**src/rtl/calc_job_scheduler.sv**
```systemverilog
// rtl/calc_job_scheduler.sv - two-requester round-robin front end for a shared leap-year/calculator engine
// One job in flight: grant, issue a start pulse, wait for done or timeout, hold the response until taken.
module calc_job_scheduler #(
  parameter int TIMEOUT = 16
) (
  input  logic        clk,
  input  logic        reset_n,
  input  logic        req0_valid,
  output logic        req0_ready,
  input  logic [15:0] req0_year,
  input  logic [7:0]  req0_num1,
  input  logic [7:0]  req0_num2,
  input  logic [1:0]  req0_op,
  input  logic        req1_valid,
  output logic        req1_ready,
  input  logic [15:0] req1_year,
  input  logic [7:0]  req1_num1,
  input  logic [7:0]  req1_num2,
  input  logic [1:0]  req1_op,
  output logic        calc_start,
  output logic [15:0] calc_year,
  output logic [7:0]  calc_num1,
  output logic [7:0]  calc_num2,
  output logic [1:0]  calc_op,
  input  logic        calc_done,
  input  logic        calc_leap,
  input  logic [15:0] calc_result,
  output logic        rsp_valid,
  input  logic        rsp_ready,
  output logic        rsp_id,
  output logic        rsp_leap,
  output logic [15:0] rsp_result,
  output logic        rsp_err,
  output logic [15:0] jobs_done
);

  typedef enum logic [1:0] {
    S_IDLE  = 2'd0,
    S_ISSUE = 2'd1,
    S_WAIT  = 2'd2,
    S_RESP  = 2'd3
  } state_t;

  localparam logic [7:0] TIMEOUT_CNT = 8'(TIMEOUT);

  state_t      r_state;
  state_t      w_next_state;
  logic        r_last_grant;
  logic [7:0]  r_wait_cnt;
  logic [15:0] r_calc_year;
  logic [7:0]  r_calc_num1;
  logic [7:0]  r_calc_num2;
  logic [1:0]  r_calc_op;
  logic        r_rsp_id;
  logic        r_rsp_leap;
  logic [15:0] r_rsp_result;
  logic        r_rsp_err;
  logic [15:0] r_jobs_done;

  logic w_grant_valid;
  logic w_grant_id;
  logic w_accept;
  logic w_wait_expired;

  // On a tie the requester not served last wins; otherwise whoever is asking.
  always_comb begin
    w_grant_valid = req0_valid | req1_valid;
    w_grant_id    = (req0_valid & req1_valid) ? ~r_last_grant : req1_valid;
  end

  assign w_accept       = (r_state == S_IDLE) && w_grant_valid;
  assign w_wait_expired = (r_wait_cnt == TIMEOUT_CNT);

  always_ff @(posedge clk or negedge reset_n) begin
    if (!reset_n) begin
      r_state <= S_IDLE;
    end else begin
      r_state <= w_next_state;
    end
  end

  always_comb begin
    w_next_state = S_IDLE;
    case (r_state)
      S_IDLE:  w_next_state = w_accept ? S_ISSUE : S_IDLE;
      S_ISSUE: w_next_state = S_WAIT;
      S_WAIT:  w_next_state = (calc_done || w_wait_expired) ? S_RESP : S_WAIT;
      S_RESP:  w_next_state = rsp_ready ? S_IDLE : S_RESP;
      default: w_next_state = S_IDLE;
    endcase
  end

  always_comb begin
    calc_start = 1'b0;
    rsp_valid  = 1'b0;
    req0_ready = 1'b0;
    req1_ready = 1'b0;
    case (r_state)
      S_IDLE: begin
        req0_ready = w_grant_valid && !w_grant_id;
        req1_ready = w_grant_valid &&  w_grant_id;
      end
      S_ISSUE: calc_start = 1'b1;
      S_RESP:  rsp_valid  = 1'b1;
      default: ;
    endcase
  end

  always_ff @(posedge clk or negedge reset_n) begin
    if (!reset_n) begin
      r_last_grant <= 1'b1;
      r_wait_cnt   <= 8'd0;
      r_calc_year  <= 16'd0;
      r_calc_num1  <= 8'd0;
      r_calc_num2  <= 8'd0;
      r_calc_op    <= 2'd0;
      r_rsp_id     <= 1'b0;
      r_rsp_leap   <= 1'b0;
      r_rsp_result <= 16'd0;
      r_rsp_err    <= 1'b0;
      r_jobs_done  <= 16'd0;
    end else begin
      if (w_accept) begin
        r_last_grant <= w_grant_id;
        r_rsp_id     <= w_grant_id;
        r_calc_year  <= w_grant_id ? req1_year : req0_year;
        r_calc_num1  <= w_grant_id ? req1_num1 : req0_num1;
        r_calc_num2  <= w_grant_id ? req1_num2 : req0_num2;
        r_calc_op    <= w_grant_id ? req1_op   : req0_op;
      end

      // The counter reads k during the k-th WAIT cycle.
      case (r_state)
        S_ISSUE: r_wait_cnt <= 8'd1;
        S_WAIT:  r_wait_cnt <= (calc_done || w_wait_expired) ? 8'd0 : r_wait_cnt + 8'd1;
        default: r_wait_cnt <= 8'd0;
      endcase

      // Done wins over timeout when both land on the same cycle.
      if (r_state == S_WAIT) begin
        if (calc_done) begin
          r_rsp_leap   <= calc_leap;
          r_rsp_result <= calc_result;
          r_rsp_err    <= 1'b0;
        end else if (w_wait_expired) begin
          r_rsp_leap   <= 1'b0;
          r_rsp_result <= 16'hFFFF;
          r_rsp_err    <= 1'b1;
        end
      end

      if ((r_state == S_RESP) && rsp_ready) begin
        r_jobs_done <= r_jobs_done + 16'd1;
      end
    end
  end

  assign calc_year  = r_calc_year;
  assign calc_num1  = r_calc_num1;
  assign calc_num2  = r_calc_num2;
  assign calc_op    = r_calc_op;
  assign rsp_id     = r_rsp_id;
  assign rsp_leap   = r_rsp_leap;
  assign rsp_result = r_rsp_result;
  assign rsp_err    = r_rsp_err;
  assign jobs_done  = r_jobs_done;

endmodule
```
**config.mk**
```make
export PLATFORM = ihp-sg13g2
export DESIGN_NAME = calc_job_scheduler
export DESIGN_NICKNAME = d
export VERILOG_FILES = /design/src/rtl/calc_job_scheduler.sv
export SDC_FILE = /design/constraint.sdc
export NUM_CORES = 1
export LEC_CHECK = 0
export ABC_AREA = 0
export BUFFER_PORTS_ARGS = -buffer_cell sg13g2_buf_2
export CORE_UTILIZATION = 41
export DETAILED_ROUTE_END_ITERATION = 8
export HOLD_SLACK_MARGIN = 0.1
export PLACE_DENSITY_LB_ADDON = 0.25
export SYNTH_ARGS = -nofsm -noshare
export SYNTH_HDL_FRONTEND = slang
export SYNTH_SLANG_ARGS = --single-unit
export TNS_END_PERCENT = 20
```
**constraint.sdc**
```tcl
create_clock -name clk -period 1.4 [get_ports clk]
set_input_delay 0 -clock clk [delete_from_list [all_inputs] [get_ports clk]]
set_output_delay 0 -clock clk [all_outputs]
set_load 0.02 [all_outputs]
```
==> impl_metrics.env, run 1 <==
export IMPL_placed_area_um2=8050
export IMPL_hold_path_class="primary input to flip-flop"
export IMPL_vias_per_cell=5.46
export IMPL_violations="fanout limit"
export IMPL_synth_seq_area_share=0.614
export IMPL_tap_cell_count=0
export IMPL_worst_slew_pin_slew_ns=0.275
export IMPL_die_w_um=160
export IMPL_clk_pin_slew_ns=0.03
export IMPL_timing_fmax_mhz=755
export IMPL_cts_tree="built"
export IMPL_fin_area_um2=9970
export IMPL_die_y_um=160
export IMPL_gp_congestion=0.610
export IMPL_ys_warn_count=1
export IMPL_arrival_ns=1.53
export IMPL_ff2ff_path_depth=7
export IMPL_drt_initial_drc_count=158
export IMPL_diodes=0
export IMPL_place_port_buffers=163
export IMPL_grt_use_total=0.0873
export IMPL_grt_max_degree=17
export IMPL_drv_fanout=1
export IMPL_netlist_instances=322
export IMPL_seqPwrFrac=0.540
export IMPL_synth_area_um2=6380
export IMPL_p_sw_frac=0.258
export IMPL_drv_cap=0
export IMPL_synthTopCellsByArea="dfrbpq_1, mux2_1, nand3_1"
export IMPL_cts_root_buf="buf_4"
export IMPL_drt_drc_violations_left=0
export IMPL_areaGrowthSynthToFinish_pct=56.2
export IMPL_crit_fanout=7
export IMPL_combPwrFrac=0.294
export IMPL_finalCriticalPeriod_ns=1.32
export IMPL_tns_ns=0
export IMPL_drtAntennaViolNets=0
export IMPL_final_nets=719
export IMPL_clkPwrFrac=0.166
export IMPL_hold_viol=0
export IMPL_drive_gt1_frac=0.312
export IMPL_worstSetupStartpointType="flip-flop"
export IMPL_grt_ovfl_total=0
export IMPL_vias=3419
export IMPL_start_util=0.424
export IMPL_endpoint_kind="flip-flop"
export IMPL_setup_viol=0
export IMPL_synth_top_area_share=0.614
export IMPL_grt_setup_unrepaired="false"
export IMPL_fin_worst_skew_ns=0.00371
export IMPL_p_switching_mw=2.19
export IMPL_htreeDepth=4
export IMPL_drv_slew=0
export IMPL_cts_sinks=80
export IMPL_grt_pass1_vias=3646
export IMPL_max_vdd_ir_drop_v=0.0102
export IMPL_use_metal2=0.224
export IMPL_slew_headroom=0.890
export IMPL_internal_power_mw=6.28
export IMPL_ys_seq_elements=80
export IMPL_row_count=32
export IMPL_synth_area_per_cell_um2=19.8
export IMPL_critical_path_class="flip-flop to flip-flop"
export IMPL_grt_pass1_wl_um=25100
export IMPL_ios=164
export IMPL_numCtsBuffers=17
export IMPL_dr_pass1_iters=4
export IMPL_required_ns=1.61
export IMPL_pwr_density_cell_nw_per_um2=849
export IMPL_synth_cell_types=25
export IMPL_clockBufferDepth=2
export IMPL_status="finished with violations"
export IMPL_grtUsagemetal3=0.130
export IMPL_drt_total_wl_um=16600
export IMPL_synth_top_area_cell="dfrbpq_1"
export IMPL_fin_total_pwr_mw=8.47
export IMPL_dp_hpwl_um=11400
export IMPL_core_area_um2=15000
export IMPL_final_util=0.663
export IMPL_grt_util_metal4=0.00852
export IMPL_die_area_um2=25500
export IMPL_antenna_found_initial=0
export IMPL_clock_latency_ns=0.32
export IMPL_top_usage_layer="Metal2"
export IMPL_min_path_cells=5
export IMPL_fin_crit_sh=0.946
export IMPL_leakage_nw=406
export IMPL_syn_nets=413
export IMPL_routedWlPerCell_um=26.6
-- per-stage QoR --
| stage | std cells | hold WS (ns) | setup WS (ns) |
|---|---|---|---|
| floorplan | 322 | 0.0721 | 0.324 |
| global placement | 512 | 0.164 | 0.269 |
| detailed placement | 512 | 0.165 | 0.219 |
| CTS | 618 | 0.112 | 0.0144 |
| global route | 626 | 0.143 | 0.00324 |
| finish | 626 | 0.151 | 0.0752 |
-- power by group through the flow --
stage	combinational (mW)	sequential [mW]	clock, mW
6_report	2.49	4.57	1.41
5_1_grt	2.69	4.64	1.53
4_1_cts	2.44	4.56	1.44
3_5_place_dp	2.25	4.58	0
3_3_place_gp	2.22	4.57	0
2_1_floorplan	0.857	4.94	0
-- logic make-up after synthesis --
group	synth area share
xor+xnor	0.0523
simple gates	0.153
buf+inv	0.0378
flops	0.614
mux	0.0682
compound gates	0.0746
-- state kept, by name, summed over array words and instances, names as in the netlist, 2 cells and up --
| register | flops |
|---|---|
| r_wait_cnt | 8 |
| rsp_result | 16 |
| calc_num1 | 8 |
| calc_year | 16 |
| jobs_done | 16 |
| calc_op | 2 |
| r_state | 2 |
| calc_num2 | 8 |
-- per-layer routing --
layer | part of all wire | wire (um)
Metal2 | 0.54 | 9050
Metal3 | 0.42 | 6930
Metal4 | 0.040 | 662
Metal5 | 0 | 0
-- synthesized netlist by cell type, drive strengths merged --
| library cell | n |
|---|---|
| nor2b | 3 |
| nor3 | 2 |
| xnor2 | 14 |
| a21oi | 19 |
| nand4 | 6 |
| and2 | 2 |
| xor2 | 9 |
| nand2 | 33 |
| and4 | 3 |
| a22oi | 22 |
| nor2 | 27 |
| inv | 18 |
| nand3 | 28 |
| nand2b | 5 |
| buf | 17 |
| nor4 | 1 |
| or4 | 1 |
| o21ai | 3 |
| a21o | 3 |
| mux2 | 24 |
| and3 | 2 |
| dfrbpq | 80 |
-- timing repair --
item | 4_1_cts | 5_1_grt
setup buffers | 0 | 8
setup endpoints to repair | 1 | 4
hold endpoints to repair | 78 | 0
gates resized for setup | 1 | 7
pin swaps | 0 | 2
hold buffers | 89 | 0
-- critical path, cell delays in order, from the launching register on --
cell,delay [ns]
dfrbpq_1,0.18
nand2b_1,0.11
nand2_2,0.10
buf_2,0.14
buf_1,0.13
nand3_1,0.13
nand2_1,0.05
dlygate4sd3_1,0.37
-- layout by cell type (no fill, tap or decap), types with 5 or more instances in the layout --
| master | instances |
|---|---|
| a21oi_1 | 19 |
| a22oi_1 | 22 |
| buf_1 | 44 |
| buf_2 | 171 |
| buf_8 | 16 |
| dfrbpq_1 | 79 |
| dlygate4sd3_1 | 89 |
| inv_1 | 18 |
| mux2_1 | 24 |
| nand2_1 | 32 |
| nand2b_1 | 5 |
| nand3_1 | 28 |
| nand4_1 | 6 |
| nor2_1 | 26 |
| xnor2_1 | 14 |
| xor2_1 | 9 |
-- final timing paths --
| kind | start | endpoint | slack (ns) |
|---|---|---|---|
| worst max-delay path | r_last_grant | calc_year[3] | 0.08 |
| worst min-delay path | req0_valid | calc_num2[1] | 0.15 |
| worst max register to register | r_last_grant | calc_year[3] | 0.08 |
| worst min register to register | jobs_done[15] | jobs_done[15] | 0.28 |
| max in group asynchronous | reset_n | calc_num1[5] | 0.60 |
| min in group asynchronous | reset_n | r_wait_cnt[1] | 0.26 |
-- cell type report --
cell class                 count  area, um2
multi-input combinational    207       2230
clock buffer                  17        392
inverter                      18       98.0
sequential                    80       3920
timing repair buffer         304       3320
fill                         707       5070
(Power assumes the default switching activity.)
==> run 2: changes to the inputs <==
--- a/config.mk
+++ b/config.mk
@@ -5,12 +5,12 @@
 export SDC_FILE = /design/constraint.sdc
 export NUM_CORES = 1
 export LEC_CHECK = 0
-export ABC_AREA = 0
+export ABC_AREA = 1
 export BUFFER_PORTS_ARGS = -buffer_cell sg13g2_buf_2
 export CORE_UTILIZATION = 41
 export DETAILED_ROUTE_END_ITERATION = 8
 export HOLD_SLACK_MARGIN = 0.1
-export PLACE_DENSITY_LB_ADDON = 0.25
+export PLACE_DENSITY = 0.7
 export SYNTH_ARGS = -nofsm -noshare
 export SYNTH_HDL_FRONTEND = slang
 export SYNTH_SLANG_ARGS = --single-unit
==> run 2 against run 1 <==
  * The flow still finishes with violations (fanout limit)
  * Register-to-register slack about the same
  * Via count grew 6.5%
  * Sequential power is 1% lower
  * Wire length is 4.3% higher
  * Global-route usage grew 0.57 points
  * Clock skew is 0.0016 ns higher
  * Fmax decreased by 0.70%
  * Utilization grew 0.10 points
  * Sequential cell count stayed put
  * Die area fell by 0.96%
  * Critical endpoint is now jobs_done[14]
  * Largest power group unchanged
==> impl_metrics.env, run 2 <==
export IMPL_status="finished with violations"
export IMPL_violations="fanout limit"
export IMPL_timing_fmax_mhz=750
export IMPL_pwr_density_cell_nw_per_um2=842
export IMPL_die_y_um=159
export IMPL_worst_slew_pin_slew_ns=0.260
export IMPL_grt_max_degree=17
export IMPL_p_sw_frac=0.265
export IMPL_synth_seq_area_share=0.622
export IMPL_diodes=0
export IMPL_grt_pass1_vias=3758
export IMPL_p_switching_mw=2.21
export IMPL_areaGrowthSynthToFinish_pct=57.1
export IMPL_gp_congestion=0.581
export IMPL_hold_viol=0
export IMPL_fillCellCount=685
export IMPL_start_util=0.423
export IMPL_crit_fanout=5
export IMPL_htreeDepth=4
export IMPL_cp_top_family="simple AND/OR/NAND/NOR gates"
export IMPL_final_cell_mix="buf_2, nand2_1, dlygate4sd3_1"
export IMPL_grt_ovfl_total=0
export IMPL_final_util=0.664
export IMPL_dr_pass1_iters=4
export IMPL_core_area_um2=14900
export IMPL_ys_warn_count=1
export IMPL_combPwrFrac=0.288
export IMPL_grt_setup_unrepaired="true"
export IMPL_crit_path_max_incr_delay_ns=0.22
export IMPL_vias=3642
export IMPL_drv_slew=0
export IMPL_antenna_found_initial=0
export IMPL_syn_nets=468
export IMPL_clock_latency_ns=0.33
export IMPL_slew_headroom=0.896
export IMPL_die_area_um2=25300
export IMPL_tns_ns=0
export IMPL_fin_crit_sh=0.953
export IMPL_vias_per_cell=5.39
export IMPL_synth_top_area_share=0.622
export IMPL_synthTopCellsByArea="dfrbpq_1, nand2_1, inv_1"
export IMPL_internal_power_mw=6.13
export IMPL_grtUsagemetal3=0.135
export IMPL_ys_seq_elements=80
export IMPL_drt_total_wl_um=17400
export IMPL_synth_area_per_cell_um2=16.7
export IMPL_slowest_stage="dfrbpq_1"
export IMPL_drive_gt1_frac=0.294
export IMPL_placed_area_um2=8020
export IMPL_row_count=32
export IMPL_ios=164
export IMPL_final_nets=769
export IMPL_path_common_cell="nor3_2"
export IMPL_routedWlPerCell_um=25.7
export IMPL_clkPwrFrac=0.171
export IMPL_fin_worst_skew_ns=0.00535
export IMPL_synth_area_um2=6310
export IMPL_grt_pass1_wl_um=26600
export IMPL_max_vdd_ir_drop_v=0.00890
export IMPL_setup_viol=0
export IMPL_yosysMostFrequentCell="nand2_1"
export IMPL_cts_sinks=80
export IMPL_netlist_top_cells_count="nand2_1, dfrbpq_1, inv_1"
export IMPL_drt_drc_violations_left=0
export IMPL_finalCriticalPeriod_ns=1.33
export IMPL_synth_top_area_cell="dfrbpq_1"
export IMPL_layout_commonest_cell="buf_2"
export IMPL_drv_cap=0
export IMPL_synth_cell_types=21
export IMPL_grt_use_total=0.0930
export IMPL_cts_root_buf="buf_4"
export IMPL_seqPwrFrac=0.541
export IMPL_drtAntennaViolNets=0
export IMPL_leakage_nw=405
export IMPL_required_ns=1.61
export IMPL_hold_path_class="primary input to flip-flop"
export IMPL_arrival_ns=1.55
export IMPL_fin_area_um2=9910
export IMPL_critical_path_class="flip-flop to flip-flop"
export IMPL_place_port_buffers=163
export IMPL_numCtsBuffers=17
export IMPL_drt_initial_drc_count=247
export IMPL_critical_path_buf_inv_count=0
export IMPL_clk_pin_slew_ns=0.03
export IMPL_use_metal2=0.247
export IMPL_endpoint_kind="flip-flop"
export IMPL_tap_cell_count=0
export IMPL_dp_hpwl_um=11600
export IMPL_top_usage_layer="Metal2"
export IMPL_grt_util_metal4=0.00320
export IMPL_worstSetupStartpointType="flip-flop"
export IMPL_drv_fanout=1
export IMPL_clockBufferDepth=2
export IMPL_synth_ff_type="dfrbpq_1"
export IMPL_die_w_um=159
export IMPL_netlist_instances=377
export IMPL_cp_cell_sequence="nand2_2 -> nor3_2 -> nand4_1 -> nor3_2 -> nand3_1 -> nor3_2 -> nand2_1 -> nor2_1 -> a21oi_1"
export IMPL_cts_tree="built"
run 2: cell count changes in the layout (fill, tap and decap cells not counted), sizes merged, moves of 7 or more:
cell / change
nand2: +59
mux2: -24
a21oi: -11
inv: +47
o21ai: +9
nor3: +7
buf: -7
xnor2: -8
nor2: -9
run 2: timing repair:
| action | 4_1_cts | 5_1_grt |
|---|---|---|
| hold buffers | 88 | 0 |
| setup buffers | 0 | 6 |
| hold endpoints to repair | 79 | 0 |
| resized for setup | 1 | 6 |
| endpoints found under the setup margin | 1 | 14 |
| pin swaps | 0 | 3 |
run 2: tightest hold or removal path, delay by kind of cell:
| kind | cells | cell delay (ns) |
|---|---|---|
| compound gates | 1 | 0.06 |
| simple gates | 3 | 0.15 |
| buf+inv | 3 | 0.18 |
run 2: per-layer routing:
metal | share of wire | wire, um
Metal4 | 0.043 | 739
Metal5 | 0 | 0
Metal3 | 0.41 | 7170
Metal2 | 0.54 | 9450
run 2: path summary, 6_finish.rpt:
path	start	end	slack [ns]	cells past startpoint
worst max-delay path	jobs_done[0]	jobs_done[14]	0.07	9
worst min-delay path	req1_valid	calc_op[1]	0.10	7
worst max register to register	jobs_done[0]	jobs_done[14]	0.07	9
worst min register to register	jobs_done[15]	jobs_done[15]	0.28	1
max in group asynchronous	reset_n	rsp_result[11]	0.60	4
min in group asynchronous	reset_n	rsp_result[6]	0.27	2
run 2: power by group through the flow:
stage	sequential [mW]	combinational, mW	clock (mW)
5_1_grt	4.58	2.62	1.55
6_report	4.51	2.40	1.42
4_1_cts	4.50	2.37	1.45
3_3_place_gp	4.51	2.17	0
2_1_floorplan	4.92	0.737	0
3_5_place_dp	4.53	2.20	0
run 2: stage by stage:
step	hold WS (ns)	std cells	total power [mW]	setup slack, ns
2_1_floorplan	0.0970	377	5.65	0.0605
3_3_place_gp	0.170	565	6.68	0.168
3_5_place_dp	0.173	565	6.73	0.0987
4_1_cts	0.103	670	8.32	0.00473
5_1_grt	0.126	676	8.75	-0.0365
6_report	0.103	676	8.34	0.0658
run 2: cell type report:
| cell class | count | area (um2) | share of cell area |
|---|---|---|---|
| timing repair buffer | 296 | 3300 | 0.334 |
| inverter | 65 | 356 | 0.0359 |
| clock buffer | 17 | 392 | 0.0396 |
| multi-input combinational | 218 | 1940 | 0.195 |
| sequential | 80 | 3920 | 0.396 |
run 2: logic make-up (layout without fill, tap and decap cells):
logic type             after synthesis  in the layout  synth area share
AND/OR/NAND/NOR                    162            162             0.208
buffers and inverters               79            378            0.0725
AO/OA/AOI/OAI                       46             46            0.0744
flip-flops                          80             80             0.622
XOR/XNOR                            10             10            0.0230
==> run 3: changes to the inputs <==
--- a/config.mk
+++ b/config.mk
@@ -8,6 +8,7 @@
 export ABC_AREA = 1
 export BUFFER_PORTS_ARGS = -buffer_cell sg13g2_buf_2
 export CORE_UTILIZATION = 41
+export CTS_BUF_LIST = sg13g2_buf_16
 export DETAILED_ROUTE_END_ITERATION = 8
 export HOLD_SLACK_MARGIN = 0.1
 export PLACE_DENSITY = 0.7
==> run 3 against run 2 <==
  * The flow still finishes with violations (fanout limit)
  * Utilization increased by 2.5 points
  * Worst setup slack got worse by 0.0030 ns
  * Cell count unchanged
  * Count of clock-buffer cells in the layout unchanged
  * Clock power increased by 73%
  * Sequential power about the same
  * Design area increased by 3.8%
  * Via count increased by 0.41%
  * Power increased by 13%
  * Clock skew increased by 0.0091 ns
  * Fmax decreased by 0.22%
  * Largest cell class unchanged
  * Highest routed layer unchanged
==> impl_metrics.env, run 3 (synthesized netlist as in run 2, its figures left out) <==
export IMPL_grt_max_degree=17
export IMPL_grt_pass1_wl_um=26800
export IMPL_min_path_cells=4
export IMPL_vias_per_cell=5.41
export IMPL_fin_ws_ns=0.0628
export IMPL_min_to="r_state[0]"
export IMPL_fillCellCount=645
export IMPL_drv_cap=0
export IMPL_final_util=0.689
export IMPL_worst_slew_pin_slew_ns=0.286
export IMPL_dp_cells=565
export IMPL_r2r_start="jobs_done[0]"
export IMPL_final_nets=769
export IMPL_setup_viol=0
export IMPL_gp_congestion=0.581
export IMPL_ff2ff_path_depth=9
export IMPL_grt_pass1_vias=3745
export IMPL_drv_fanout=1
export IMPL_crit_fanout=5
export IMPL_row_count=32
export IMPL_core_area_um2=14900
export IMPL_clock_latency_ns=0.22
export IMPL_htreeDepth=4
export IMPL_final_cell_mix="buf_2, nand2_1, dlygate4sd3_1"
export IMPL_critical_path_buf_inv_count=0
export IMPL_wl_metal4_um=785
export IMPL_grt_setup_unrepaired="true"
export IMPL_worstSetupStartpointType="flip-flop"
export IMPL_max_vdd_ir_drop_v=0.0147
export IMPL_die_area_um2=25300
export IMPL_drt_total_wl_um=17700
export IMPL_cts_root_buf="buf_16"
export IMPL_r2r_slack_ns=0.06
export IMPL_grt_use_total=0.0943
export IMPL_numCtsBuffers=17
export IMPL_hold_ws_ns=0.176
export IMPL_fin_worst_skew_ns=0.0145
export IMPL_route_metal3_wl_um=7210
export IMPL_drt_metal2_wl_um=9740
export IMPL_fin_total_pwr_mw=9.40
export IMPL_violations="fanout limit"
export IMPL_fin_crit_sh=0.955
export IMPL_r2r_end="jobs_done[14]"
export IMPL_slowest_stage="dfrbpq_1"
export IMPL_clockBufferDepth=2
export IMPL_timing_fmax_mhz=748
export IMPL_dr_pass1_iters=4
export IMPL_die_y_um=159
export IMPL_crit_path_max_incr_delay_ns=0.21
export IMPL_die_w_um=159
export IMPL_critical_path_class="flip-flop to flip-flop"
export IMPL_areaGrowthSynthToFinish_pct=63.1
export IMPL_path_common_cell="nor3_2"
export IMPL_routedWlPerCell_um=26.2
export IMPL_hold_start="req0_valid"
export IMPL_drt_initial_drc_count=221
export IMPL_layout_commonest_cell="buf_2"
export IMPL_hold_path_class="primary input to flip-flop"
export IMPL_dp_hpwl_um=11600
export IMPL_cp_top_family="simple AND/OR/NAND/NOR gates"
export IMPL_drtAntennaViolNets=0
export IMPL_ios=164
export IMPL_vias=3657
export IMPL_clk_pin_slew_ns=0.02
export IMPL_cts_tree="built"
export IMPL_hold_viol=0
export IMPL_required_ns=1.50
export IMPL_drt_drc_violations_left=0
export IMPL_slew_headroom=0.886
export IMPL_cp_cell_sequence="nand2_2 -> nor3_2 -> nand4_1 -> nor3_2 -> nand3_1 -> nor3_2 -> nand2_1 -> nor2_1 -> a21oi_1"
export IMPL_tap_cell_count=0
export IMPL_place_port_buffers=163
export IMPL_grt_ovfl_total=0
export IMPL_leakage_nw=397
export IMPL_status="finished with violations"
export IMPL_pwr_density_cell_nw_per_um2=914
export IMPL_arrival_ns=1.43
export IMPL_drv_slew=0
export IMPL_cts_sinks=80
export IMPL_start_util=0.423
export IMPL_diodes=0
export IMPL_fin_cells=676
export IMPL_antenna_found_initial=0
export IMPL_drive_gt1_frac=0.290
export IMPL_place_ws_ns=0.0987
export IMPL_finalCriticalPeriod_ns=1.34
export IMPL_endpoint_kind="flip-flop"
-- run 3: where the power goes --
group / switching, mW / internal (mW)
Sequential: 0.308 / 4.21
Combinational: 1.35 / 1.08
Clock: 0.707 / 1.75
-- run 3: final cells by class --
cell class / count / area [um2] / share of cell area
multi-input combinational: 218 / 1940 / 0.188
clock buffer: 17 / 771 / 0.0750
inverter: 65 / 356 / 0.0346
sequential: 80 / 3920 / 0.381
timing repair buffer: 296 / 3300 / 0.321
-- run 3: per-layer routing --
metal,share of wire,global-route usage,up-vias
Metal1,-,-,1868
Metal2,0.55,0.257,1662
Metal3,0.41,0.134,127
Metal4,0.044,0.00195,0
Metal5,0,0,-
-- run 3: tightest hold or removal path: stages --
cell	delay, ns
buf_2	0.06
o21ai_1	0.10
buf_4	0.13
nand3_1	0.05
-- run 3: metrics by stage --
stage / setup TNS [ns] / area, um2
after global routing: -0.0315 / 10300
after floorplan: 0 / 6310
after CTS: 0 / 10200
after detailed placement: 0 / 8020
after global placement: 0 / 8020
final: 0 / 10300
-- run 3: how the worst max path moves through the flow --
stage / start / to / slack [ns] / cells after the start
final: jobs_done[0] / jobs_done[14] / 0.06 / 9
after global routing: jobs_done[0] / jobs_done[14] / -0.03 / 9
after CTS: r_state[0] / calc_op[1] / 0.01 / 7
after detailed placement: jobs_done[3] / jobs_done[14] / 0.1 / 9
after global placement: jobs_done[2] / jobs_done[15] / 0.17 / 8
after floorplan: jobs_done[1] / jobs_done[15] / 0.06 / 8
-- run 3: what timing repair did --
item                                    in CTS  in global routing
setup buffers                                0                  6
endpoints found under the setup margin       0                 20
resized for setup                            0                  5
endpoints found under the hold margin       59                  0
hold buffers                                88                  0
